This run uses the ASAP7 PDK with modified .lib files. The gates' delay, capacitance and power values were changed, so the results differ from those of the original ASAP7. The other PDK files (.lef, .gds, wire RC) are unchanged.

File: config.mk
export PLATFORM = asap7
export DESIGN_NAME = prog_loader
export DESIGN_NICKNAME = d
export VERILOG_FILES = /design/src/rtl/prog_loader.sv
export SDC_FILE = /design/constraint.sdc
export NUM_CORES = 1
export LEC_CHECK = 0
export ABC_CLOCK_PERIOD_IN_PS = 710
export BUFFER_PORTS_ARGS = -buffer_cell BUFx2_ASAP7_75t_R
export CORE_UTILIZATION = 50
export CORNER = WC
export CTS_BUF_LIST = BUFx16f_ASAP7_75t_R
export CTS_CLUSTER_SIZE = 20
export DETAILED_ROUTE_END_ITERATION = 16
export GPL_TIMING_DRIVEN = 0
export PLACE_DENSITY = 0.72
export REMOVE_ABC_BUFFERS = 1
export SLEW_MARGIN = 0
export SYNTH_ARGS = -nofsm -noshare
export SYNTH_HDL_FRONTEND = slang
export SYNTH_SLANG_ARGS = --single-unit
export WC_NLDM_LIB_FILES = /design/modified/asap7sc7p5t_AO_RVT_SS_nldm_211120.lib /design/modified/asap7sc7p5t_INVBUF_RVT_SS_nldm_220122.lib /design/modified/asap7sc7p5t_OA_RVT_SS_nldm_211120.lib /design/modified/asap7sc7p5t_SIMPLE_RVT_SS_nldm_211120.lib /design/modified/asap7sc7p5t_SEQ_RVT_SS_nldm_220123.lib
File: constraint.sdc
# times in ps, capacitances in fF
create_clock -name clk -period 710 [get_ports clk]
set_input_delay 0 -clock clk [delete_from_list [all_inputs] [get_ports clk]]
set_output_delay 0 -clock clk [all_outputs]
set_load 10 [all_outputs]
File: src/rtl/prog_loader.sv
// Program loader: parses framed byte stream (SYNC, LEN, LE data words, CHK), writes words
// to instruction RAM and keeps the CPU core held in reset until a checksum-valid image lands.
module prog_loader #(
  parameter int          ADDR_W     = 16,
  parameter int          START_ADDR = 0,
  parameter int          ADDR_STEP  = 4,
  parameter int          MAX_WORDS  = 4096,
  parameter logic [7:0]  SYNC_BYTE  = 8'hA5
) (
  input  logic              clk,
  input  logic              reset,
  input  logic              in_valid,
  input  logic [7:0]        in_data,
  output logic              in_ready,
  output logic              wr_ram_en,
  output logic [ADDR_W-1:0] wr_ram_addr,
  output logic [31:0]       wr_ram_data,
  output logic              cpu_hold,
  output logic              load_busy,
  output logic              load_done,
  output logic              load_err,
  output logic [2:0]        o_dbg_state
);

  // Handshake: a byte transfers on a rising edge where in_valid && in_ready are both high;
  // in_ready is low only during the single WRITE cycle, in_valid low simply stalls.

  typedef enum logic [2:0] {
    S_IDLE   = 3'd0,
    S_LEN_LO = 3'd1,
    S_LEN_HI = 3'd2,
    S_DATA   = 3'd3,
    S_WRITE  = 3'd4,
    S_CHECK  = 3'd5,
    S_DONE   = 3'd6,
    S_ERROR  = 3'd7
  } state_t;

  localparam logic [ADDR_W-1:0] START_A   = ADDR_W'(START_ADDR);
  localparam logic [ADDR_W-1:0] STEP_A    = ADDR_W'(ADDR_STEP);
  localparam logic [16:0]       MAX_W17   = 17'(MAX_WORDS);

  state_t            r_state, w_next;
  logic [ADDR_W-1:0] r_addr;
  logic [31:0]       r_data;
  logic [7:0]        r_sum;
  logic [7:0]        r_len_lo;
  logic [15:0]       r_words_left;
  logic [1:0]        r_k;
  logic              w_acc;
  logic [15:0]       w_len;

  assign w_acc = in_valid && in_ready;
  assign w_len = {in_data, r_len_lo};

  always_ff @(posedge clk) begin
    if (reset) r_state <= S_IDLE;
    else       r_state <= w_next;
  end

  always_comb begin
    w_next = r_state;
    case (r_state)
      S_IDLE, S_DONE, S_ERROR:
        if (w_acc && in_data == SYNC_BYTE) w_next = S_LEN_LO;
      S_LEN_LO:
        if (w_acc) w_next = S_LEN_HI;
      S_LEN_HI:
        if (w_acc) begin
          if ({1'b0, w_len} > MAX_W17) w_next = S_ERROR;
          else if (w_len == 16'd0)     w_next = S_CHECK;
          else                         w_next = S_DATA;
        end
      S_DATA:
        if (w_acc && r_k == 2'd3) w_next = S_WRITE;
      // words_left is decremented on this same edge, so 1 here means the frame is complete
      S_WRITE:
        w_next = (r_words_left == 16'd1) ? S_CHECK : S_DATA;
      S_CHECK:
        if (w_acc) w_next = (in_data == r_sum) ? S_DONE : S_ERROR;
      default: w_next = S_IDLE;
    endcase
  end

  always_ff @(posedge clk) begin
    if (reset) begin
      r_addr       <= START_A;
      r_data       <= 32'd0;
      r_sum        <= 8'd0;
      r_len_lo     <= 8'd0;
      r_words_left <= 16'd0;
      r_k          <= 2'd0;
    end else begin
      case (r_state)
        S_IDLE, S_DONE, S_ERROR:
          if (w_acc && in_data == SYNC_BYTE) begin
            r_sum  <= 8'd0;
            r_addr <= START_A;
            r_k    <= 2'd0;
          end
        S_LEN_LO:
          if (w_acc) begin
            r_len_lo <= in_data;
            r_sum    <= r_sum + in_data;
          end
        S_LEN_HI:
          if (w_acc) begin
            r_words_left <= w_len;
            r_sum        <= r_sum + in_data;
          end
        S_DATA:
          if (w_acc) begin
            r_data[{r_k, 3'b000} +: 8] <= in_data;
            r_sum                      <= r_sum + in_data;
            r_k                        <= r_k + 2'd1;
          end
        S_WRITE: begin
          r_addr       <= r_addr + STEP_A;
          r_words_left <= r_words_left - 16'd1;
        end
        default: ;
      endcase
    end
  end

  // All status outputs are pure state decodes, so reset restores them on the next edge.
  assign in_ready    = (r_state != S_WRITE);
  assign wr_ram_en   = (r_state == S_WRITE);
  assign wr_ram_addr = r_addr;
  assign wr_ram_data = r_data;
  assign cpu_hold    = (r_state != S_DONE);
  assign load_busy   = (r_state == S_LEN_LO) || (r_state == S_LEN_HI) || (r_state == S_DATA) ||
                       (r_state == S_WRITE)  || (r_state == S_CHECK);
  assign load_done   = (r_state == S_DONE);
  assign load_err    = (r_state == S_ERROR);
  assign o_dbg_state = r_state;

endmodule

File: asap7_excerpts/config.mk
# From asap7/config.mk (excerpt)
# The design's config.mk overrides what is set with ?=.
export DONT_USE_CELLS          = *x1p*_ASAP7* *xp*_ASAP7*
export DONT_USE_CELLS          += SDF* ICG*
export PLACE_DENSITY ?= 0.60
export MIN_ROUTING_LAYER       ?= M2
export MIN_CLK_ROUTING_LAYER   ?= M4
export MAX_ROUTING_LAYER       ?= M7
File: asap7_excerpts/tech.lef
# From asap7/lef/asap7_tech_1x_201209.lef (excerpt)
LAYER M1
  TYPE ROUTING ;
  DIRECTION VERTICAL ;
  PITCH 0.036 ;
  WIDTH 0.018 ;
END M1
LAYER M2
  TYPE ROUTING ;
  DIRECTION HORIZONTAL ;
  WIDTH 0.018 ;
  PITCH 0.045 0.036 ;
END M2
LAYER M3
  TYPE ROUTING ;
  DIRECTION VERTICAL ;
  PITCH 0.036 ;
  WIDTH 0.018 ;
END M3
LAYER M4
  TYPE ROUTING ;
  DIRECTION HORIZONTAL ;
  PITCH 0.048 ;
  WIDTH 0.024 ;
END M4
LAYER M5
  TYPE ROUTING ;
  DIRECTION VERTICAL ;
  PITCH 0.048 ;
  WIDTH 0.024 ;
END M5
LAYER M6
  TYPE ROUTING ;
  DIRECTION HORIZONTAL ;
  PITCH 0.064 ;
  WIDTH 0.032 ;
END M6
LAYER M7
  TYPE ROUTING ;
  DIRECTION VERTICAL ;
  PITCH 0.064 ;
  WIDTH 0.032 ;
  TYPE ROUTING ;
  DIRECTION VERTICAL ;
END M7
# From asap7/lef/asap7sc7p5t_28_R_1x_220121a.lef (excerpt)
SITE asap7sc7p5t
  CLASS CORE ;
  SIZE 0.054 BY 0.270 ;
END asap7sc7p5t
File: asap7_excerpts/setRC.tcl
# From asap7/setRC.tcl (excerpt)
# Resistance in kohm and capacitance in fF, per um of wire. Final timing uses extracted values instead.
set_layer_rc -layer M2 -resistance 4.62311E-02 -capacitance 1.84542E-01
set_layer_rc -layer M3 -resistance 3.63251E-02 -capacitance 1.53955E-01
set_layer_rc -layer M4 -resistance 2.03083E-02 -capacitance 1.89434E-01
set_layer_rc -layer M5 -resistance 1.93005E-02 -capacitance 1.71593E-01
set_layer_rc -layer M6 -resistance 1.18619E-02 -capacitance 1.76146E-01
set_layer_rc -layer M7 -resistance 1.25311E-02 -capacitance 1.47030E-01
set_wire_rc -signal -resistance 3.23151E-02 -capacitance 1.73323E-01
set_wire_rc -clock -resistance 5.13971E-02 -capacitance 1.44549E-01
File: asap7_excerpts/modified/cells.lib
/* modified .lib: these are not the original PDK's values */
/* An excerpt, not the whole library; the values are the modified ones that the flow read. It holds,
   for a selection of cell families, the type with the most total area after synthesis of the first
   run. It also covers part of the worst setup path after layout of the first run. Some of that
   path's arcs have their delay table, with only the index points near the path's slews and loads.
   Of an arc's conditions, only those that set its delay on the path are kept. The other tables are
   samples, cut to their first index points. All files have the units and conditions of the first.
   Other cells, attributes and tables are omitted. */
/* /design/modified/asap7sc7p5t_AO_RVT_SS_nldm_211120.lib (modified) */
library (asap7sc7p5t_AO_RVT_SS_nldm_211120) {
  delay_model : table_lookup;
  capacitive_load_unit (1,ff);
  leakage_power_unit : "1pW";
  time_unit : "1ps";
  voltage_unit : "1V";
  nom_voltage : 0.63;
  lu_table_template (delay_template_7x7_x1) {
    variable_1 : input_net_transition;
    variable_2 : total_output_net_capacitance;
  }
  cell (AO21x1_ASAP7_75t_R) {
    area : 0.08748;
    leakage_power () {
      value : 957.342;
    }
    pin (Y) {
      direction : output;
      function : "(A1 * A2) + (B)";
      max_capacitance : 46.08;
      timing () {
        related_pin : "A1";
        timing_sense : positive_unate;
        timing_type : combinational;
        cell_rise (delay_template_7x7_x1) {
          index_1 ("5, 10");
          index_2 ("0.72, 1.44, 2.88");
          values ( \
            "20.3602, 24.6927, 32.6749", \
            "21.4021, 25.7372, 33.7183" \
          );
        }
      }
    }
    pin (A1) {
      direction : input;
      capacitance : 0.463055;
    }
    pin (A2) {
      direction : input;
      capacitance : 0.475427;
    }
    pin (B) {
      direction : input;
      capacitance : 0.476227;
    }
  }
}
/* /design/modified/asap7sc7p5t_INVBUF_RVT_SS_nldm_220122.lib (modified) */
library (asap7sc7p5t_INVBUF_RVT_SS_nldm_211120) {
  lu_table_template (delay_template_7x7_x1) {
    variable_1 : input_net_transition;
    variable_2 : total_output_net_capacitance;
  }
  cell (BUFx2_ASAP7_75t_R) {
    area : 0.0729;
    leakage_power () {
      value : 1225.84;
    }
    pin (Y) {
      direction : output;
      function : "A";
      max_capacitance : 92.16;
      timing () {
        related_pin : "A";
        timing_sense : positive_unate;
        timing_type : combinational;
        cell_rise (delay_template_7x7_x1) {
          index_1 ("5, 10");
          index_2 ("1.44, 2.88, 5.76");
          values ( \
            "17.329, 21.0904, 27.9494", \
            "18.676, 22.4542, 29.2426" \
          );
        }
      }
    }
    pin (A) {
      direction : input;
      capacitance : 0.66858;
    }
  }
  cell (INVx1_ASAP7_75t_R) {
    area : 0.04374;
    leakage_power () {
      value : 678.872;
    }
    pin (Y) {
      direction : output;
      function : "!A";
      max_capacitance : 46.08;
    }
    pin (A) {
      direction : input;
      capacitance : 0.758183;
    }
  }
  cell (INVx2_ASAP7_75t_R) {
    area : 0.05832;
    pin (Y) {
      direction : output;
      function : "!A";
      max_capacitance : 92.16;
      timing () {
        related_pin : "A";
        timing_sense : negative_unate;
        timing_type : combinational;
        cell_rise (delay_template_7x7_x1) {
          index_1 ("80, 160");
          index_2 ("11.52, 23.04, 46.08");
          values ( \
            "69.9361, 106.631, 179.957", \
            "95.3076, 137.415, 210.504" \
          );
        }
      }
    }
    pin (A) {
      direction : input;
      capacitance : 1.45326;
    }
  }
}
/* /design/modified/asap7sc7p5t_OA_RVT_SS_nldm_211120.lib (modified) */
library (asap7sc7p5t_OA_RVT_SS_nldm_211120) {
  lu_table_template (delay_template_7x7_x1) {
    variable_1 : input_net_transition;
    variable_2 : total_output_net_capacitance;
  }
  power_lut_template (power_template_7x7_x1) {
    variable_1 : input_transition_time;
    variable_2 : total_output_net_capacitance;
  }
  cell (OA211x2_ASAP7_75t_R) {
    area : 0.11664;
    leakage_power () {
      value : 1930.46;
    }
    pin (Y) {
      direction : output;
      function : "(A1 * B * C) + (A2 * B * C)";
      max_capacitance : 92.16;
      timing () {
        related_pin : "C";
        timing_sense : positive_unate;
        timing_type : combinational;
        when : "(A1 * A2 * B)";
        cell_fall (delay_template_7x7_x1) {
          index_1 ("5, 10, 20");
          index_2 ("1.44, 2.88");
          values ( \
            "58.073, 64.7031", \
            "59.7337, 66.3294", \
            "63.2686, 69.8753" \
          );
        }
      }
      internal_power () {
        related_pin : "C";
        when : "(!A1 * A2 * B)";
        rise_power (power_template_7x7_x1) {
          index_1 ("5, 10");
          index_2 ("1.44, 2.88, 5.76");
          values ( \
            "0.200444, 0.205696, 0.213165", \
            "0.199501, 0.204769, 0.212307" \
          );
        }
      }
    }
    pin (A1) {
      direction : input;
      capacitance : 0.470619;
    }
    pin (A2) {
      direction : input;
      capacitance : 0.500659;
    }
    pin (B) {
      direction : input;
      capacitance : 0.37954;
    }
    pin (C) {
      direction : input;
      capacitance : 0.390162;
    }
  }
}
/* /design/modified/asap7sc7p5t_SIMPLE_RVT_SS_nldm_211120.lib (modified) */
library (asap7sc7p5t_SIMPLE_RVT_SS_nldm_211120) {
  lu_table_template (delay_template_7x7_x1) {
    variable_1 : input_net_transition;
    variable_2 : total_output_net_capacitance;
  }
  power_lut_template (power_template_7x7_x1) {
    variable_1 : input_transition_time;
    variable_2 : total_output_net_capacitance;
  }
  cell (AND4x1_ASAP7_75t_R) {
    area : 0.10206;
    leakage_power () {
      value : 1397.23;
    }
    pin (Y) {
      direction : output;
      function : "(A * B * C * D)";
      max_capacitance : 46.08;
    }
    pin (A) {
      direction : input;
      capacitance : 0.530939;
    }
    pin (B) {
      direction : input;
      capacitance : 0.490503;
    }
    pin (C) {
      direction : input;
      capacitance : 0.487017;
    }
    pin (D) {
      direction : input;
      capacitance : 0.505422;
    }
  }
  cell (AND4x2_ASAP7_75t_R) {
    area : 0.11664;
    pin (Y) {
      direction : output;
      function : "(A * B * C * D)";
      max_capacitance : 92.16;
      timing () {
        related_pin : "D";
        timing_sense : positive_unate;
        timing_type : combinational;
        cell_rise (delay_template_7x7_x1) {
          index_1 ("40, 80");
          index_2 ("1.44, 2.88");
          values ( \
            "72.8103, 81.9979", \
            "80.1323, 89.4577" \
          );
        }
      }
    }
    pin (A) {
      direction : input;
      capacitance : 0.529841;
    }
    pin (B) {
      direction : input;
      capacitance : 0.489739;
    }
    pin (C) {
      direction : input;
      capacitance : 0.486255;
    }
    pin (D) {
      direction : input;
      capacitance : 0.503221;
    }
  }
  cell (MAJx2_ASAP7_75t_R) {
    area : 0.13122;
    leakage_power () {
      value : 2394.68;
    }
    pin (Y) {
      direction : output;
      function : "(A * B) + (A * C) + (B * C)";
      max_capacitance : 92.16;
      timing () {
        related_pin : "A";
        timing_sense : positive_unate;
        timing_type : combinational;
        cell_rise (delay_template_7x7_x1) {
          index_1 ("5, 10");
          index_2 ("1.44, 2.88");
          values ( \
            "37.4178, 44.3674", \
            "39.2178, 46.148" \
          );
        }
      }
    }
    pin (A) {
      direction : input;
      capacitance : 0.722644;
    }
    pin (B) {
      direction : input;
      capacitance : 1.3601;
    }
    pin (C) {
      direction : input;
      capacitance : 1.14741;
    }
  }
  cell (NAND2x1_ASAP7_75t_R) {
    area : 0.08748;
    leakage_power () {
      value : 979.104;
    }
    pin (Y) {
      direction : output;
      function : "(!A) + (!B)";
      max_capacitance : 46.08;
      timing () {
        related_pin : "B";
        timing_sense : negative_unate;
        timing_type : combinational;
        cell_fall (delay_template_7x7_x1) {
          index_1 ("40, 80");
          index_2 ("0.72, 1.44, 2.88");
          values ( \
            "16.9173, 21.754, 29.3681", \
            "21.6554, 28.2901, 38.8188" \
          );
        }
      }
      internal_power () {
        related_pin : "B";
        rise_power (power_template_7x7_x1) {
          index_1 ("5, 10");
          index_2 ("0.72, 1.44, 2.88");
          values ( \
            "0.179607, 0.185225, 0.189312", \
            "0.172231, 0.179265, 0.184137" \
          );
        }
      }
    }
    pin (A) {
      direction : input;
      capacitance : 0.869405;
    }
    pin (B) {
      direction : input;
      capacitance : 0.868977;
    }
  }
  cell (NOR2x1_ASAP7_75t_R) {
    area : 0.08748;
    leakage_power () {
      value : 1284.9;
    }
    pin (Y) {
      direction : output;
      function : "(!A * !B)";
      max_capacitance : 46.08;
    }
    pin (A) {
      direction : input;
      capacitance : 1.16585;
    }
    pin (B) {
      direction : input;
      capacitance : 1.18501;
    }
  }
  cell (NOR2x2_ASAP7_75t_R) {
    area : 0.1458;
    pin (Y) {
      direction : output;
      function : "(!A * !B)";
      max_capacitance : 92.16;
      timing () {
        related_pin : "B";
        timing_sense : negative_unate;
        timing_type : combinational;
        cell_rise (delay_template_7x7_x1) {
          index_1 ("10, 20, 40");
          index_2 ("1.44, 2.88");
          values ( \
            "16.1151, 21.7442", \
            "19.5134, 25.132", \
            "24.269, 31.6799" \
          );
        }
      }
    }
    pin (A) {
      direction : input;
      capacitance : 2.24456;
    }
    pin (B) {
      direction : input;
      capacitance : 2.38975;
    }
  }
  cell (OR3x1_ASAP7_75t_R) {
    area : 0.08748;
    leakage_power () {
      value : 913.322;
    }
    pin (Y) {
      direction : output;
      function : "(A) + (B) + (C)";
      max_capacitance : 46.08;
      timing () {
        related_pin : "A";
        timing_sense : positive_unate;
        timing_type : combinational;
        cell_rise (delay_template_7x7_x1) {
          index_1 ("5, 10");
          index_2 ("0.72, 1.44, 2.88");
          values ( \
            "15.5931, 19.5434, 27.113", \
            "17.0068, 20.9765, 28.5817" \
          );
        }
      }
    }
    pin (A) {
      direction : input;
      capacitance : 0.52172;
    }
    pin (B) {
      direction : input;
      capacitance : 0.485358;
    }
    pin (C) {
      direction : input;
      capacitance : 0.485853;
    }
  }
  cell (TIELOx1_ASAP7_75t_R) {
    area : 0.04374;
    leakage_power () {
      value : 2.21659;
    }
    pin (L) {
      direction : output;
      function : "0";
    }
  }
  cell (XOR2x2_ASAP7_75t_R) {
    area : 0.16038;
    leakage_power () {
      value : 2600.31;
    }
    pin (Y) {
      direction : output;
      function : "(A * !B) + (!A * B)";
      max_capacitance : 92.16;
      timing () {
        related_pin : "A";
        timing_sense : positive_unate;
        timing_type : combinational;
        when : "!B";
        cell_rise (delay_template_7x7_x1) {
          index_1 ("5, 10");
          index_2 ("1.44, 2.88");
          values ( \
            "25.9173, 30.7077", \
            "27.0601, 31.8402" \
          );
        }
      }
    }
    pin (A) {
      direction : input;
      capacitance : 1.03365;
    }
    pin (B) {
      direction : input;
      capacitance : 1.09941;
    }
  }
}
/* /design/modified/asap7sc7p5t_SEQ_RVT_SS_nldm_220123.lib (modified) */
library (asap7sc7p5t_SEQ_RVT_SS_nldm_220123) {
  lu_table_template (delay_template_7x7) {
    variable_1 : input_net_transition;
    variable_2 : total_output_net_capacitance;
  }
  power_lut_template (passive_power_template_7x1) {
    variable_1 : input_transition_time;
  }
  cell (DFFHQNx1_ASAP7_75t_R) {
    area : 0.2916;
    leakage_power () {
      value : 3211.2;
    }
    pin (QN) {
      direction : output;
      function : "IQN";
      max_capacitance : 46.08;
      timing () {
        related_pin : "CLK";
        timing_sense : non_unate;
        timing_type : rising_edge;
        cell_rise (delay_template_7x7) {
          index_1 ("10, 20");
          index_2 ("11.52, 23.04");
          values ( \
            "122.97, 183.602", \
            "125.981, 186.615" \
          );
        }
      }
    }
    pin (CLK) {
      direction : input;
      capacitance : 0.446638;
      internal_power () {
        when : "(!D * !QN)";
        fall_power (passive_power_template_7x1) {
          index_1 ("5, 10");
          values ( \
            "0.7627, 0.759146" \
          );
        }
      }
    }
    pin (D) {
      direction : input;
      capacitance : 0.524726;
    }
    ff (IQN,IQNN) {
      clocked_on : "CLK";
      next_state : "!D";
    }
  }
}
The following results are with the modified .lib, not the original.
# ---- Word level (Yosys, flattened, before mapping)
# Cells that the tools add are included.
# W data, S select, Z words.
dict set report classes {
  add_sub_neg 5
  order_cmp 1
  n_eq_ne 20
  n_shift 2
  mux 21
  reduce_logical 22
}
# operator count
set op_table {}
lappend op_table {{$pmux W16 S2} 2}
lappend op_table {{$bwmux W32} 1}
lappend op_table {{$mux W16} 2}
lappend op_table {{$shift A8 B7 Y32 const A} 1}
lappend op_table {{$shiftx A8 B7 Y32} 1}
lappend op_table {{$mux W3} 8}
lappend op_table {{$pmux W3 S6} 1}
lappend op_table {{$add A16 B3 Y16 const B} 1}
lappend op_table {{$eq A16 B1 Y1 const B} 1}
lappend op_table {{$gt A16 B13 Y1 const B} 1}
lappend op_table {{$logic_not A16 Y1} 1}
lappend op_table {{$mux W8} 2}
lappend op_table {{$pmux W8 S2} 1}
lappend op_table {{$sub A16 B1 Y16 const B} 1}
lappend op_table {{$eq A3 B3 Y1 const B} 4}
lappend op_table {{$ne A2 B2 Y1 const B} 6}
lappend op_table {{$add A8 B8 Y8} 1}
lappend op_table {{$eq A8 B8 Y1} 1}
lappend op_table {{$eq A8 B8 Y1 const B} 1}
lappend op_table {{$reduce_and A2 Y1} 4}
lappend op_table {{$reduce_bool A2 Y1} 4}
lappend op_table {{$neg A5 Y7} 1}
lappend op_table {{$eq A3 B2 Y1 const B} 2}
lappend op_table {{$ne A3 B3 Y1 const B} 2}
lappend op_table {{other kinds (13)} 21}
dict set report word_totals {
  ff_bits 85
  in_bits 11
  output_inout_bits 57
  wordCells 78
}

# ---- Logic depth before layout (Yosys ltp)
# Gate-level depths: netlist of the first run.
dict set report logic_depth {
  depth_word 5
  ltp_mapped 10
  depth_no_buf 9
}

# ---- Least setup slack after synthesis of the first run
# Ideal clock, no wire load.
dict set report synth_path {
  path_kind {register to register}
  startpoint {register r_sum[0]}
  endpoint {register r_sum[6]}
  arrival_time_ps 519.0
  required_ps 702.4
  setup_slack_ps 183.4
  stages_incl_launch_ff 10
  period_less_slack_ps 526.6
  path_cell_list {DFFHQNx1 > INVx1 > AND2x2 > FAx1 > MAJx2 > MAJx2 > MAJx2 > MAJx2 > OA211x2 > OR3x1}
}
dict set report synth_between {
  elab_chain_cells 3
}
# element line
set synth_lines {}
lappend synth_lines {{from (decl)} 46} ;# logic [7:0] r_sum;
lappend synth_lines {{from (signal assigned)} 104} ;# r_sum <= r_sum + in_data;
lappend synth_lines {{from (signal assigned)} 109} ;# r_sum <= r_sum + in_data;
lappend synth_lines {{from (signal assigned)} 114} ;# r_sum <= r_sum + in_data;
lappend synth_lines {{$add A8 B8 Y8} {104, 109, 114}}
lappend synth_lines {{$mux W8} {102, 107, 112}}
lappend synth_lines {{$pmux W8 S2} 94} ;# case (r_state)
# No other way between the ends. The select of a mux whose other input is x is not followed.
# A chain may end at the register's enable or synchronous reset.

# ---- Final worst setup path of the first run
dict set report layout_path {
  startpoint {register r_state[1], in the netlist o_dbg_state[1]}
  endpoint {register r_words_left[15]}
}
dict set report layout_between {
  elab_chain_cells 4
}
# element line
set layout_lines {}
lappend layout_lines {{from (decl)} 43} ;# state_t r_state, w_next;
lappend layout_lines {{from (signal assigned)} 58} ;# else r_state <= w_next;
lappend layout_lines {{$ne A3 B3 Y1} 127} ;# assign in_ready = (r_state != S_WRITE);
lappend layout_lines {{$logic_and A1 B1 Y1} 53} ;# assign w_acc = in_valid && in_ready;
lappend layout_lines {{$ne A2 B2 Y1 (no source line)} -}
lappend layout_lines {{$reduce_and A2 Y1 (no source line)} -}
lappend layout_lines {{to (signal assigned)} 108} ;# r_words_left <= w_len;
lappend layout_lines {{to (signal assigned)} 119} ;# r_words_left <= r_words_left - 16'd1;
lappend layout_lines {{to (decl)} 48} ;# logic [15:0] r_words_left;
# Several ways; a longest one is shown, not always the timed one.

# ---- Cells and area after synthesis of the first run, for the excerpt's cell types
# cell_type count total_area_um2
set synth_cell_usage {}
lappend synth_cell_usage {DFFHQNx1 83 24.203}
lappend synth_cell_usage {OA211x2 50 5.832}
lappend synth_cell_usage {NAND2x1 58 5.074}
lappend synth_cell_usage {INVx1 85 3.718}
lappend synth_cell_usage {OR3x1 30 2.624}
lappend synth_cell_usage {BUFx2 34 2.479}
lappend synth_cell_usage {AO21x1 27 2.362}
lappend synth_cell_usage {NOR2x1 22 1.925}
lappend synth_cell_usage {XOR2x2 8 1.283}
lappend synth_cell_usage {AND4x1 11 1.123}
lappend synth_cell_usage {MAJx2 7 0.919}
lappend synth_cell_usage {AND4x2 3 0.350}
lappend synth_cell_usage {INVx2 3 0.175}
lappend synth_cell_usage {NOR2x2 1 0.146}
lappend synth_cell_usage {TIELOx1 1 0.044}
lappend synth_cell_usage {{other types (25)} 121 14.070}
lappend synth_cell_usage {total 544 66.324}

# ---- Worst setup path after layout of the first run, arc by arc
# With extracted wires. A load is pins plus wire; the timer also models wire resistance, so a delay can differ from the table's value at that load.
dict set report layout_launch {
  path_kind {register to register}
  launch_clock_arrival_ps 48.3
}
# cell_type arc edges input_wire_delay_ps in_slew_ps load_cap_fF cell_delay_ps out_arrival_ps
set layout_arcs {}
lappend layout_arcs {DFFHQNx1 {CLK -> QN} {rise -> rise} 0.0 11.9 12.01 125.3 173.6}
lappend layout_arcs {AND2x4 {A -> Y} {rise -> rise} 2.2 156.1 4.92 71.2 247.0}
lappend layout_arcs {NAND2x2 {B -> Y} {rise -> fall} 0.5 36.0 17.62 51.5 298.9}
lappend layout_arcs {INVx2 {A -> Y} {fall -> rise} 3.4 93.2 17.23 91.7 394.0}
lappend layout_arcs {AND4x2 {A -> Y} {rise -> rise} 0.9 141.4 4.54 119.1 514.0}
lappend layout_arcs {AND4x2 {D -> Y} {rise -> rise} 0.5 64.3 2.19 82.0 596.5}
lappend layout_arcs {NAND2x1 {B -> Y} {rise -> fall} 0.2 40.1 0.47 15.2 611.9}
lappend layout_arcs {OA211x2 {C -> Y} {fall -> fall} 0.0 16.0 2.54 66.8 678.7}
lappend layout_arcs {NOR2x2 {B -> Y} {fall -> rise} 0.2 31.6 0.58 18.3 697.3}
dict set report layout_capture {
  arrival_time_ps 697.3
  required_ps 736.8
  setup_slack_ps 39.5
}

The following results are with the modified .lib, not the original.
==> insert_results.sql, run 1 <==
INSERT INTO impl_metrics (metric_group, metric, value, unit) VALUES
('timing', 'fmax', '1490', 'MHz'),
('logic_synthesis', 'synth_area_leaders', 'DFFHQNx1_ASAP7_75t_R, OA211x2_ASAP7_75t_R, NAND2x1_ASAP7_75t_R', ''),
('clock_network', 'latest_clock_arrival_within_the_worst_skew_pair', '49', 'ps'),
('cells_and_area', 'post_route_cells_drive_above_1_share', '34.5', '%'),
('die', 'num_io_pins', '68', ''),
('logic_synthesis', 'synthFlopType', 'DFFHQNx1_ASAP7_75t_R', ''),
('timing', 'final.hold.worst_slack', '6.42', 'ps'),
('cells_and_area', 'final_area', '74.9', 'sq um'),
('drt', 'detail_route.first_pass.iterations', '4', ''),
('clock_network', 'holdBufCountCts', '0', ''),
('logic_synthesis', 'avgSynthCellArea', '0.122', 'sq um'),
('power', 'max-vdd-ir-drop', '3730', 'uV'),
('logic_synthesis', 'ys_seq_area_share', '36.5', '%'),
('timing', 'drv_slew', '0', ''),
('logic_synthesis', 'synthArstFlopShare', '0', '%'),
('logic_synthesis', 'mapped_area', '66.3', 'sq um'),
('place', 'place_inst', '660', ''),
('drt', 'routed-wl-m3', '641', 'um'),
('clock_network', 'clock-sinks', '83', ''),
('min_path', 'timing.hold.worst_path_depth', '3', ''),
('drt', 'm2Wirelength', '523', 'um'),
('min_path', 'holdCritPathClass', 'input port to flop', ''),
('logic_synthesis', 'post-synth-top-count-cell', 'INVx1_ASAP7_75t_R', ''),
('drt', 'wl_m4', '108', 'um'),
('grt', 'grt_max_degree', '31', ''),
('cells_and_area', 'final_standard_cell_count_with_taps_included_and_fillers_excluded', '676', ''),
('timing', 'min_cycle_time_layout', '670', 'ps'),
('critical_path', 'worst_r2r_setup_slack', '40', 'ps'),
('die', 'rows', '42', ''),
('die', 'fp.dieW', '13.5', 'um'),
('place', 'postPlaceCellArea', '71.2', 'sq um'),
('timing', 'worst_slack', '39.5', 'ps'),
('logic_synthesis', 'synth.largest_area_cell', 'DFFHQNx1_ASAP7_75t_R', ''),
('power', 'power_per_cell_area', '8500', 'nW/um^2'),
('place', 'place.port_buffers', '65', ''),
('critical_path', 'timing.critical_path.fanout_max', '22', ''),
('die', 'floorplan.initialDensity', '51.1', '%'),
('die', 'design.core.area', '130', 'sq um'),
('status', 'run_status', 'complete, no violations', ''),
('drt', 'detail_route.drc_violations', '0', ''),
('clock_network', 'tritoncts', 'done', ''),
('logic_synthesis', 'ys_ff_latch', '83', ''),
('grt', 'grt_pass1_wl', '2150', 'um'),
('critical_path', 'critPathCaptureType', 'flop', ''),
('logic_synthesis', 'ys.warnings.count', '1', ''),
('die', 'floorplan.die.height', '13.5', 'um'),
('critical_path', 'worstSetupStartpointType', 'flop', ''),
('grt', 'grt_overflow', '0', ''),
('critical_path', 'timing.critical_path.arrival', '697', 'ps'),
('logic_synthesis', 'synthesis.instances', '544', ''),
('run', 'drv.max_cap_violation_count', '0', ''),
('clock_network', 'htree_levels', '3', ''),
('place', 'gpl_wtd_cong', '0.543', ''),
('grt', 'grt_pass1_vias', '4550', ''),
('power', 'leakage', '869', 'nW'),
('timing', 'tightestPinTransition', '253', 'ps'),
('timing', 'max_slew_margin', '21.0', '%'),
('timing', 'period_share', '94.4', '%'),
('clock_network', 'clkTransAtPathRegs', '12', 'ps'),
('timing', 'setup_total_negative_slack', '0', 'ps'),
('drt', 'post_drt_wl_per_cell', '1.96', 'um'),
('timing', 'setup_repair_after_global_routing_missed_its_margin', 'no', ''),
('drt', 'detailroute.via_count', '4967', ''),
('grt', 'grtUsageTotal', '9.20', '%'),
('critical_path', 'worstPathRequired', '737', 'ps'),
('cells_and_area', 'area_overhead_vs_synth', '12.9', '%'),
('cells_and_area', 'diodes', '0', ''),
('die', 'die_area', '183', 'sq um'),
('logic_synthesis', 'yosysUniqueCellTypes', '40', ''),
('place', 'post-place-ws', '-30.2', 'ps'),
('logic_synthesis', 'netlist.area_leader.share', '36.5', '%');
cells in the final DEF, fill, tap and decap left out, types with 6 or more instances in the layout:
cell type / n
AO32x1_ASAP7_75t_R: 8
DFFHQNx1_ASAP7_75t_R: 83
AO21x1_ASAP7_75t_R: 27
MAJx2_ASAP7_75t_R: 7
OR3x1_ASAP7_75t_R: 30
OA21x2_ASAP7_75t_R: 23
OA211x2_ASAP7_75t_R: 50
NAND2x1_ASAP7_75t_R: 58
XOR2x2_ASAP7_75t_R: 8
BUFx16f_ASAP7_75t_R: 10
AND3x1_ASAP7_75t_R: 12
AND4x1_ASAP7_75t_R: 11
AND2x2_ASAP7_75t_R: 6
BUFx2_ASAP7_75t_R: 65
INVx1_ASAP7_75t_R: 83
AOI21x1_ASAP7_75t_R: 20
NOR2x1_ASAP7_75t_R: 22
OR2x2_ASAP7_75t_R: 6
AO221x1_ASAP7_75t_R: 6
INVx2_ASAP7_75t_R: 6
where the power goes:
group	internal, mW	total (mW)	switching, mW	leakage [nW]
Sequential	0.242	0.267	0.0244	217
Clock	0.106	0.158	0.0518	52.4
Combinational	0.117	0.212	0.0940	599
state kept, by name, indices dropped and copies added, names as in the netlist:
name          count
o_dbg_state       3
r_k               2
r_len_lo          8
r_sum             8
r_words_left     16
wr_ram_addr      14
wr_ram_data      32
worst max-delay path, cell delays in order (launching register included):
cell and delay (ps):
DFFHQNx1_ASAP7_75t_R 125, AND2x4_ASAP7_75t_R 71, NAND2x2_ASAP7_75t_R 51, INVx2_ASAP7_75t_R 92
AND4x2_ASAP7_75t_R 119, AND4x2_ASAP7_75t_R 82, NAND2x1_ASAP7_75t_R 15, OA211x2_ASAP7_75t_R 67
NOR2x2_ASAP7_75t_R 18
per-stage QoR:
| step | util (%) | power [mW] |
|---|---|---|
| 2_1_floorplan | - | 0.453 |
| 3_3_place_gp | 54.6 | 0.479 |
| 3_5_place_dp | 54.8 | 0.481 |
| 4_1_cts | 57.7 | 0.636 |
| 5_1_grt | 57.7 | 0.651 |
| 6_report | 57.7 | 0.636 |
routing by layer:
metal	global-route usage [%]	up-vias	part of all wire [%]
M6	0	0	0
M1	-	1937	-
M2	21.4	2683	39
M7	0	-	0
M4	2.12	59	8.1
M5	3.95	0	4.1
M3	17.6	288	48
cell type report:
class	count	area, sq um	area share [%]
inverters	88	3.92	5.24
multi-input cells	336	35.5	47.4
repair buffers	67	5.09	6.80
flip-flops and latches	83	24.2	32.3
clock inverters	6	0.452	0.604
tie cells	2	0.0875	0.117
clock buffers	10	3.21	4.28
well taps	84	2.45	3.27
final timing paths:
kind                                       from                to
worst max-delay path             o_dbg_state[1]  r_words_left[15]
worst max register to register   o_dbg_state[1]  r_words_left[15]
worst min-delay path                 in_data[4]  r_words_left[12]
worst min register to register  wr_ram_addr[11]   wr_ram_addr[11]
cell families after synthesis:
logic type | Yosys count | share of synthesized area (%)
AO/OA/AOI/OAI | 148 | 25.0
adder cells (fa/ha/maj) | 8 | 1.69
other | 1 | 0.0659
XOR/XNOR | 12 | 2.90
AND/OR/NAND/NOR | 168 | 23.9
buffers and inverters | 124 | 9.98
flip-flops | 83 | 36.5
repair_timing:
| action | in CTS | in global routing |
|---|---|---|
| setup buffers | 0 | 0 |
| gates resized for setup | 1 | 0 |
| setup endpoints to repair | 1 | 0 |
Note: power is estimated with default switching activity, not from simulation.
==> run 2, diff against run 1 <==
Settings changed: ABC_AREA set to 1.
The following results are with the modified .lib, not the original.
==> run 2 against run 1 <==
Compared with the run above: power up 2.0%; sequential power down 6%; sequential share of layout area down 2.7 points; flip-flop and latch count unchanged; setup slack better by 17 ps; non-clock buffer count unchanged; clock power down 4%; critical endpoint is now wr_ram_addr[10]; final cell count up 13%; count of clock-buffer cells in the layout unchanged.
==> insert_results.sql, run 2 <==
INSERT INTO impl_metrics (metric_group, metric, value, unit) VALUES
('cells_and_area', 'layout_commonest_cell', 'INVx1_ASAP7_75t_R', ''),
('logic_synthesis', 'ys_ff_latch', '83', ''),
('grt', 'grt_pass1_wl', '2320', 'um'),
('clock_network', 'number_of_setup_buffers_added_after_cts', '0', ''),
('drt', 'post_drt_wl_per_cell', '1.87', 'um'),
('die', 'floorplan.initialDensity', '51.1', '%'),
('timing', 'setup_repair_after_global_routing_missed_its_margin', 'no', ''),
('status', 'run_status', 'complete, no violations', ''),
('min_path', 'holdCritPathClass', 'input port to flop', ''),
('cells_and_area', 'most-common-layout-cells', 'INVx1_ASAP7_75t_R, DFFHQNx1_ASAP7_75t_R, BUFx2_ASAP7_75t_R', ''),
('critical_path', 'ff2ff_path_depth', '8', ''),
('cells_and_area', 'post_route_cells_drive_above_1_share', '29.0', '%'),
('clock_network', 'holdBufCountCts', '0', ''),
('clock_network', 'clock-sinks', '83', ''),
('timing', 'final-setup-viol-count', '0', ''),
('clock_network', 'clkTransAtPathRegs', '11', 'ps'),
('logic_synthesis', 'ys.warnings.count', '1', ''),
('logic_synthesis', 'mapped_area', '73.1', 'sq um'),
('logic_synthesis', 'netlist.area_leader.share', '33.1', '%'),
('logic_synthesis', 'synth_area_leaders', 'DFFHQNx1_ASAP7_75t_R, AOI21x1_ASAP7_75t_R, OA21x2_ASAP7_75t_R', ''),
('power', 'power_per_cell_area', '7950', 'nW/um^2'),
('die', 'rows', '44', ''),
('grt', 'grt_overflow', '0', ''),
('power', 'max-vdd-ir-drop', '2570', 'uV'),
('power', 'power.sequential.fraction', '38.8', '%'),
('timing', 'max_slew_margin', '17.5', '%'),
('logic_synthesis', 'synthesis.instances', '625', ''),
('cells_and_area', 'final_standard_cell_count_with_taps_included_and_fillers_excluded', '765', ''),
('logic_synthesis', 'synthArstFlopShare', '0', '%'),
('logic_synthesis', 'avgSynthCellArea', '0.117', 'sq um'),
('clock_network', 'cts.root.buffer_cell', 'BUFx16f_ASAP7_75t_R', ''),
('die', 'floorplan.die.height', '14.1', 'um'),
('timing', 'fmax', '1530', 'MHz'),
('critical_path', 'worstSetupEndpoint', 'wr_ram_addr[10]', ''),
('drt', 'drt-vias-per-instance', '7.09', ''),
('clock_network', 'latest_clock_arrival_within_the_worst_skew_pair', '50', 'ps'),
('logic_synthesis', 'synth_commonest_cells', 'INVx1_ASAP7_75t_R, DFFHQNx1_ASAP7_75t_R, NAND2x1_ASAP7_75t_R, AOI21x1_ASAP7_75t_R, OR3x1_ASAP7_75t_R', ''),
('critical_path', 'crit-reg2reg-launch', 'o_dbg_state[0]', ''),
('die', 'fp.dieW', '14.1', 'um'),
('logic_synthesis', 'synthFlopType', 'DFFHQNx1_ASAP7_75t_R', ''),
('timing', 'setup_total_negative_slack', '0', 'ps'),
('critical_path', 'worst_setup_path_type', 'flop to flop', ''),
('logic_synthesis', 'synth.largest_area_cell', 'DFFHQNx1_ASAP7_75t_R', ''),
('power', 'leakage', '875', 'nW'),
('grt', 'grt_pass1_vias', '5103', ''),
('cells_and_area', 'area_overhead_vs_synth', '11.7', '%'),
('critical_path', 'reg2reg_to', 'wr_ram_addr[10]', ''),
('logic_synthesis', 'yosysUniqueCellTypes', '37', ''),
('cells_and_area', 'final.fill_count', '760', ''),
('timing', 'min_cycle_time_layout', '654', 'ps'),
('timing', 'fin_worst_skew', '5.17', 'ps'),
('drt', 'detail_route.first_pass.iterations', '2', ''),
('drt', 'route.antenna.remaining_nets', '0', ''),
('grt', 'grtUsageTotal', '9.03', '%'),
('critical_path', 'timing.critical_path.fanout_max', '25', ''),
('clock_network', 'tritoncts', 'done', ''),
('die', 'design.core.area', '143', 'sq um'),
('clock_network', 'postCtsResizedCells', '0', ''),
('critical_path', 'worstSetupStartpointType', 'flop', ''),
('power', 'p_sw', '0.199', 'mW'),
('critical_path', 'setup.worst_path.start', 'o_dbg_state[0]', ''),
('critical_path', 'critPathCaptureType', 'flop', ''),
('critical_path', 'timing.critical_path.arrival', '679', 'ps'),
('logic_synthesis', 'post-synth-top-count-cell', 'INVx1_ASAP7_75t_R', ''),
('drt', 'detailroute.via_count', '5421', ''),
('run', 'drv.max_cap_violation_count', '0', ''),
('timing', 'tightestPinTransition', '264', 'ps'),
('drt', 'm2Wirelength', '541', 'um'),
('place', 'place_inst', '750', ''),
('place', 'gpl_wtd_cong', '0.556', ''),
('drt', 'drt_first_iter_violations', '119', ''),
('cells_and_area', 'diodes', '0', ''),
('power', 'netSwitchingFraction', '30.6', '%'),
('drt', 'wl_m4', '100', 'um'),
('die', 'num_io_pins', '68', ''),
('timing', 'period_share', '92.0', '%'),
('drt', 'detail_route.drc_violations', '0', ''),
('place', 'place.port_buffers', '65', ''),
('clock_network', 'cts_inserted_buffers', '9', ''),
('logic_synthesis', 'ys_seq_area_share', '33.1', '%'),
('power', 'power.share.combinational', '37.8', '%'),
('clock_network', 'htree_levels', '3', ''),
('drt', 'routed-wl-m3', '731', 'um'),
('critical_path', 'worstPathRequired', '736', 'ps'),
('power', 'p_int', '0.449', 'mW'),
('cells_and_area', 'final_net_count', '685', ''),
('grt', 'grt_max_degree', '36', ''),
('cells_and_area', 'largest_register_ffs', '32', ''),
('timing', 'drv_slew', '0', ''),
('clock_network', 'buffer_depth_of_the_longest_clock_path', '2', ''),
('place', 'hpwl', '1030', 'um'),
('critical_path', 'worst_r2r_setup_slack', '56', 'ps'),
('die', 'die_area', '199', 'sq um'),
('timing', 'final_hold_violating_endpoints', '0', ''),
('drt', 'detail_route.wirelength', '1430', 'um'),
('power', 'power.clock.fraction', '23.4', '%');
-- run 2: per-stage QoR --
stage	cell area (sq um)	total power, mW	worst slack (ps)	util [%]	hold slack, ps
2_1_floorplan	70.5	0.469	28.4	-	-7.26
3_3_place_gp	77.8	0.498	70.6	54.4	58.2
3_5_place_dp	78.2	0.500	63.1	54.6	57.4
4_1_cts	81.6	0.650	61.2	57.1	5.98
5_1_grt	81.6	0.665	22.8	57.1	10.2
6_report	81.6	0.649	56.5	57.1	8.02
-- run 2: layer usage --
layer  part of all wire, %  track usage (%)
M2                      38             19.5
M7                       0                0
M6                       0                0
M4                     7.0             2.31
M3                      51             18.9
M5                     4.1             3.02
-- run 2: power groups by stage --
stage / logic, mW / clock network [mW] / registers (mW)
finish: 0.245 / 0.151 / 0.252
global placement: 0.243 / 0 / 0.255
global route: 0.256 / 0.156 / 0.253
floorplan: 0.216 / 0 / 0.253
detailed placement: 0.245 / 0 / 0.256
CTS: 0.246 / 0.152 / 0.252
-- run 2: how the worst min path moves through the flow --
stage	from	endpoint	slack, ps	depth (start not counted)
floorplan	reset	o_dbg_state[1]	-7	1
global placement	in_data[2]	r_words_left[10]	58	3
detailed placement	in_data[2]	r_words_left[10]	57	3
CTS	in_data[2]	r_words_left[10]	6	3
global route	in_data[2]	r_words_left[10]	10	3
finish	in_data[2]	r_words_left[10]	8	3
-- run 2: cell type report --
type | count | area [sq um] | share of cell area, %
clock buffers | 10 | 3.21 | 3.93
clock inverters | 5 | 0.262 | 0.321
inverters | 121 | 5.55 | 6.80
multi-input cells | 389 | 40.7 | 49.8
flip-flops and latches | 83 | 24.2 | 29.6
well taps | 88 | 2.57 | 3.14
tie cells | 2 | 0.0875 | 0.107
repair buffers | 67 | 5.09 | 6.23
-- run 2: logic make-up (layout without fill, tap and decap cells) --
logic type	count (synthesis)	count (layout)	synth area share, %
other	1	2	0.0599
AOI/OAI and AO/OA	200	200	30.2
DFF	83	83	33.1
and+or+nand+nor	180	180	23.4
xor gates and xnor gates	8	8	1.76
buffers and inverters	152	203	11.2
adders and majority gates	1	1	0.279
-- run 2: critical path: stages (launching register included) --
cell	delay [ps]
DFFHQNx1_ASAP7_75t_R	106
INVx2_ASAP7_75t_R	49
OR3x1_ASAP7_75t_R	128
INVx3_ASAP7_75t_R	121
AOI21x1_ASAP7_75t_R	117
INVx1_ASAP7_75t_R	39
AOI21x1_ASAP7_75t_R	21
INVx1_ASAP7_75t_R	16
AOI21x1_ASAP7_75t_R	14
==> run 3, diff against run 2 <==
Settings changed: CTS_BUF_LIST BUFx16f_ASAP7_75t_R to BUFx2_ASAP7_75t_R BUFx4_ASAP7_75t_R BUFx8_ASAP7_75t_R.
The following results are with the modified .lib, not the original.
==> run 3 against run 2 <==
Compared with the run above: setup slack lost 0.18 ps; maximum frequency is essentially flat; via count grew 0.30%.
==> insert_results.sql, run 3 (synthesis results as in run 2) <==
INSERT INTO impl_metrics (metric_group, metric, value, unit) VALUES
('grt', 'grt_overflow', '0', ''),
('grt', 'grtUsageTotal', '9.12', '%'),
('cells_and_area', 'post_route_cells_drive_above_1_share', '29.8', '%'),
('cells_and_area', 'final_standard_cell_count_with_taps_included_and_fillers_excluded', '772', ''),
('timing', 'fmax', '1530', 'MHz'),
('die', 'floorplan.die.height', '14.1', 'um'),
('die', 'design.core.area', '143', 'sq um'),
('power', 'max-vdd-ir-drop', '1840', 'uV'),
('power', 'power.sequential.fraction', '44.3', '%'),
('grt', 'grt_max_degree', '36', ''),
('grt', 'grt_pass1_vias', '5139', ''),
('drt', 'detailroute.via_count', '5437', ''),
('critical_path', 'worstSetupStartpointType', 'flop', ''),
('grt', 'grt_use_m2', '19.6', '%'),
('cells_and_area', 'final_net_count', '692', ''),
('critical_path', 'timing.critical_path.arrival', '700', 'ps'),
('clock_network', 'tritoncts', 'done', ''),
('drt', 'post_drt_wl_per_cell', '1.86', 'um'),
('clock_network', 'cts_inserted_buffers', '9', ''),
('drt', 'drt_first_iter_violations', '111', ''),
('power', 'leakage', '844', 'nW'),
('min_path', 'holdCritPathClass', 'input port to flop', ''),
('grt', 'grt_util_m4', '2.31', '%'),
('die', 'die_area', '199', 'sq um'),
('critical_path', 'critPathCaptureType', 'flop', ''),
('place', 'hpwl', '1030', 'um'),
('timing', 'tightestPinTransition', '258', 'ps'),
('drt', 'drt-vias-per-instance', '7.04', ''),
('die', 'rows', '44', ''),
('drt', 'detail_route.drc_violations', '0', ''),
('status', 'run_status', 'complete, no violations', ''),
('cells_and_area', 'largest_register_ffs', '32', ''),
('timing', 'final_hold_violating_endpoints', '0', ''),
('timing', 'final.hold.worst_slack', '3.32', 'ps'),
('clock_network', 'buffer_depth_of_the_longest_clock_path', '2', ''),
('drt', 'detail_route.first_pass.iterations', '3', ''),
('power', 'power', '0.561', 'mW'),
('critical_path', 'worst_path_most_repeated_cell', 'AOI21x1_ASAP7_75t_R', ''),
('drt', 'detail_route.wirelength', '1440', 'um'),
('die', 'floorplan.initialDensity', '51.1', '%'),
('critical_path', 'cpMaxStageDelayCell', 'OR3x1_ASAP7_75t_R', ''),
('power', 'netSwitchingFraction', '33.6', '%'),
('place', 'place_inst', '750', ''),
('timing', 'max_slew_margin', '19.5', '%'),
('timing', 'final-setup-viol-count', '0', ''),
('critical_path', 'worstPathRequired', '756', 'ps'),
('critical_path', 'critical_path.cell_chain', 'INVx2 -> OR3x1 -> INVx3 -> AOI21x1 -> INVx1 -> AOI21x1 -> INVx1 -> AOI21x1', ''),
('timing', 'setup_total_negative_slack', '0', 'ps'),
('critical_path', 'worst_setup_path_type', 'flop to flop', ''),
('timing', 'setup_repair_after_global_routing_missed_its_margin', 'no', ''),
('cells_and_area', 'diodes', '0', ''),
('clock_network', 'cts.root.buffer_cell', 'BUFx4_ASAP7_75t_R', ''),
('critical_path', 'timing.critical_path.fanout_max', '25', ''),
('die', 'num_io_pins', '68', ''),
('power', 'power.clock.fraction', '11.9', '%'),
('timing', 'min_cycle_time_layout', '654', 'ps'),
('place', 'gpl_wtd_cong', '0.556', ''),
('grt', 'grt_use_m3', '18.9', '%'),
('clock_network', 'clkTransAtPathRegs', '26', 'ps'),
('run', 'drv.max_cap_violation_count', '0', ''),
('cells_and_area', 'most-common-layout-cells', 'INVx1_ASAP7_75t_R, DFFHQNx1_ASAP7_75t_R, BUFx2_ASAP7_75t_R', ''),
('drt', 'route.antenna.remaining_nets', '0', ''),
('critical_path', 'critical_path.max_stage_delay', '127', 'ps'),
('clock_network', 'latest_clock_arrival_within_the_worst_skew_pair', '68', 'ps'),
('die', 'fp.dieW', '14.1', 'um'),
('cells_and_area', 'area_overhead_vs_synth', '9.44', '%'),
('cells_and_area', 'layout_commonest_cell', 'INVx1_ASAP7_75t_R', ''),
('grt', 'grt_pass1_wl', '2330', 'um'),
('power', 'p_int', '0.371', 'mW'),
('cells_and_area', 'layout.core_utilization', '55.9', '%'),
('power', 'power_per_cell_area', '7010', 'nW/um^2'),
('timing', 'period_share', '92.1', '%'),
('place', 'place.port_buffers', '65', ''),
('power', 'p_sw', '0.189', 'mW'),
('timing', 'fin_worst_skew', '4.79', 'ps'),
('clock_network', 'clock-sinks', '83', ''),
('grt', 'busiest_layer', 'M2', ''),
('clock_network', 'htree_levels', '3', ''),
('timing', 'drv_slew', '0', ''),
('power', 'power.share.combinational', '43.8', '%');
-- run 3: changes by cell type in the layout (fill, tap and decap cells not counted) --
cell                 before  now
BUFx16f_ASAP7_75t_R      10    0
BUFx2_ASAP7_75t_R        65   73
INVx1_ASAP7_75t_R       113  112
BUFx4_ASAP7_75t_R         0    9
INVx4_ASAP7_75t_R         0    1
-- run 3: per-layer routing --
metal,share of wire [%],vias up,routed length [um]
M3,50,260,725
M6,0,0,0
M2,38,2959,544
M4,7.2,65,103
M5,4.4,0,63
M7,0,-,0
M1,-,2153,-
-- run 3: final timing paths --
kind	depth (start not counted)	to	from	slack, ps
setup / recovery	8	wr_ram_addr[10]	o_dbg_state[0]	56
hold / removal	4	r_words_left[10]	in_data[2]	3
setup reg to reg	8	wr_ram_addr[10]	o_dbg_state[0]	56
hold reg to reg	2	r_words_left[15]	r_words_left[15]	77
-- run 3: area by class of cell --
type	count	area (sq um)
fill	773	63.1
tie	2	0.0875
sequential	83	24.2
clock inverter	5	0.306
clock buffer	10	0.991
tap	88	2.57
multi-input combinational	389	40.7
inverter	121	5.55
timing repair buffer	74	5.60
-- run 3: through the flow --
step	setup slack, ps	cell area [sq um]
3_3_place_gp	70.6	77.8
3_5_place_dp	63.1	78.2
4_1_cts	58.9	79.8
5_1_grt	21.2	80.0
6_report	56.3	80.0
2_1_floorplan	28.4	70.5
-- run 3: worst max-delay path, delay by kind of cell (launching register included) --
family / cells / cell delay (ps)
and+or+nand+nor: 1 / 127
DFF: 1 / 110
AOI/OAI and AO/OA: 3 / 153
buffers and inverters: 4 / 223
-- run 3: power groups by stage --
| stage | clock network [mW] | logic, mW | registers (mW) |
|---|---|---|---|
| after floorplan | 0 | 0.216 | 0.253 |
| after global placement | 0 | 0.243 | 0.255 |
| after detailed placement | 0 | 0.245 | 0.256 |
| after CTS | 0.0675 | 0.246 | 0.249 |
| after global routing | 0.0710 | 0.257 | 0.250 |
| final | 0.0667 | 0.245 | 0.248 |
-- run 3: repair_timing --
item / in CTS / in global routing
resized for setup: 0 / 0
setup buffers: 0 / 0
endpoints found under the setup margin: 0 / 0
hold endpoints to repair: 5 / 2
hold buffers: 5 / 2
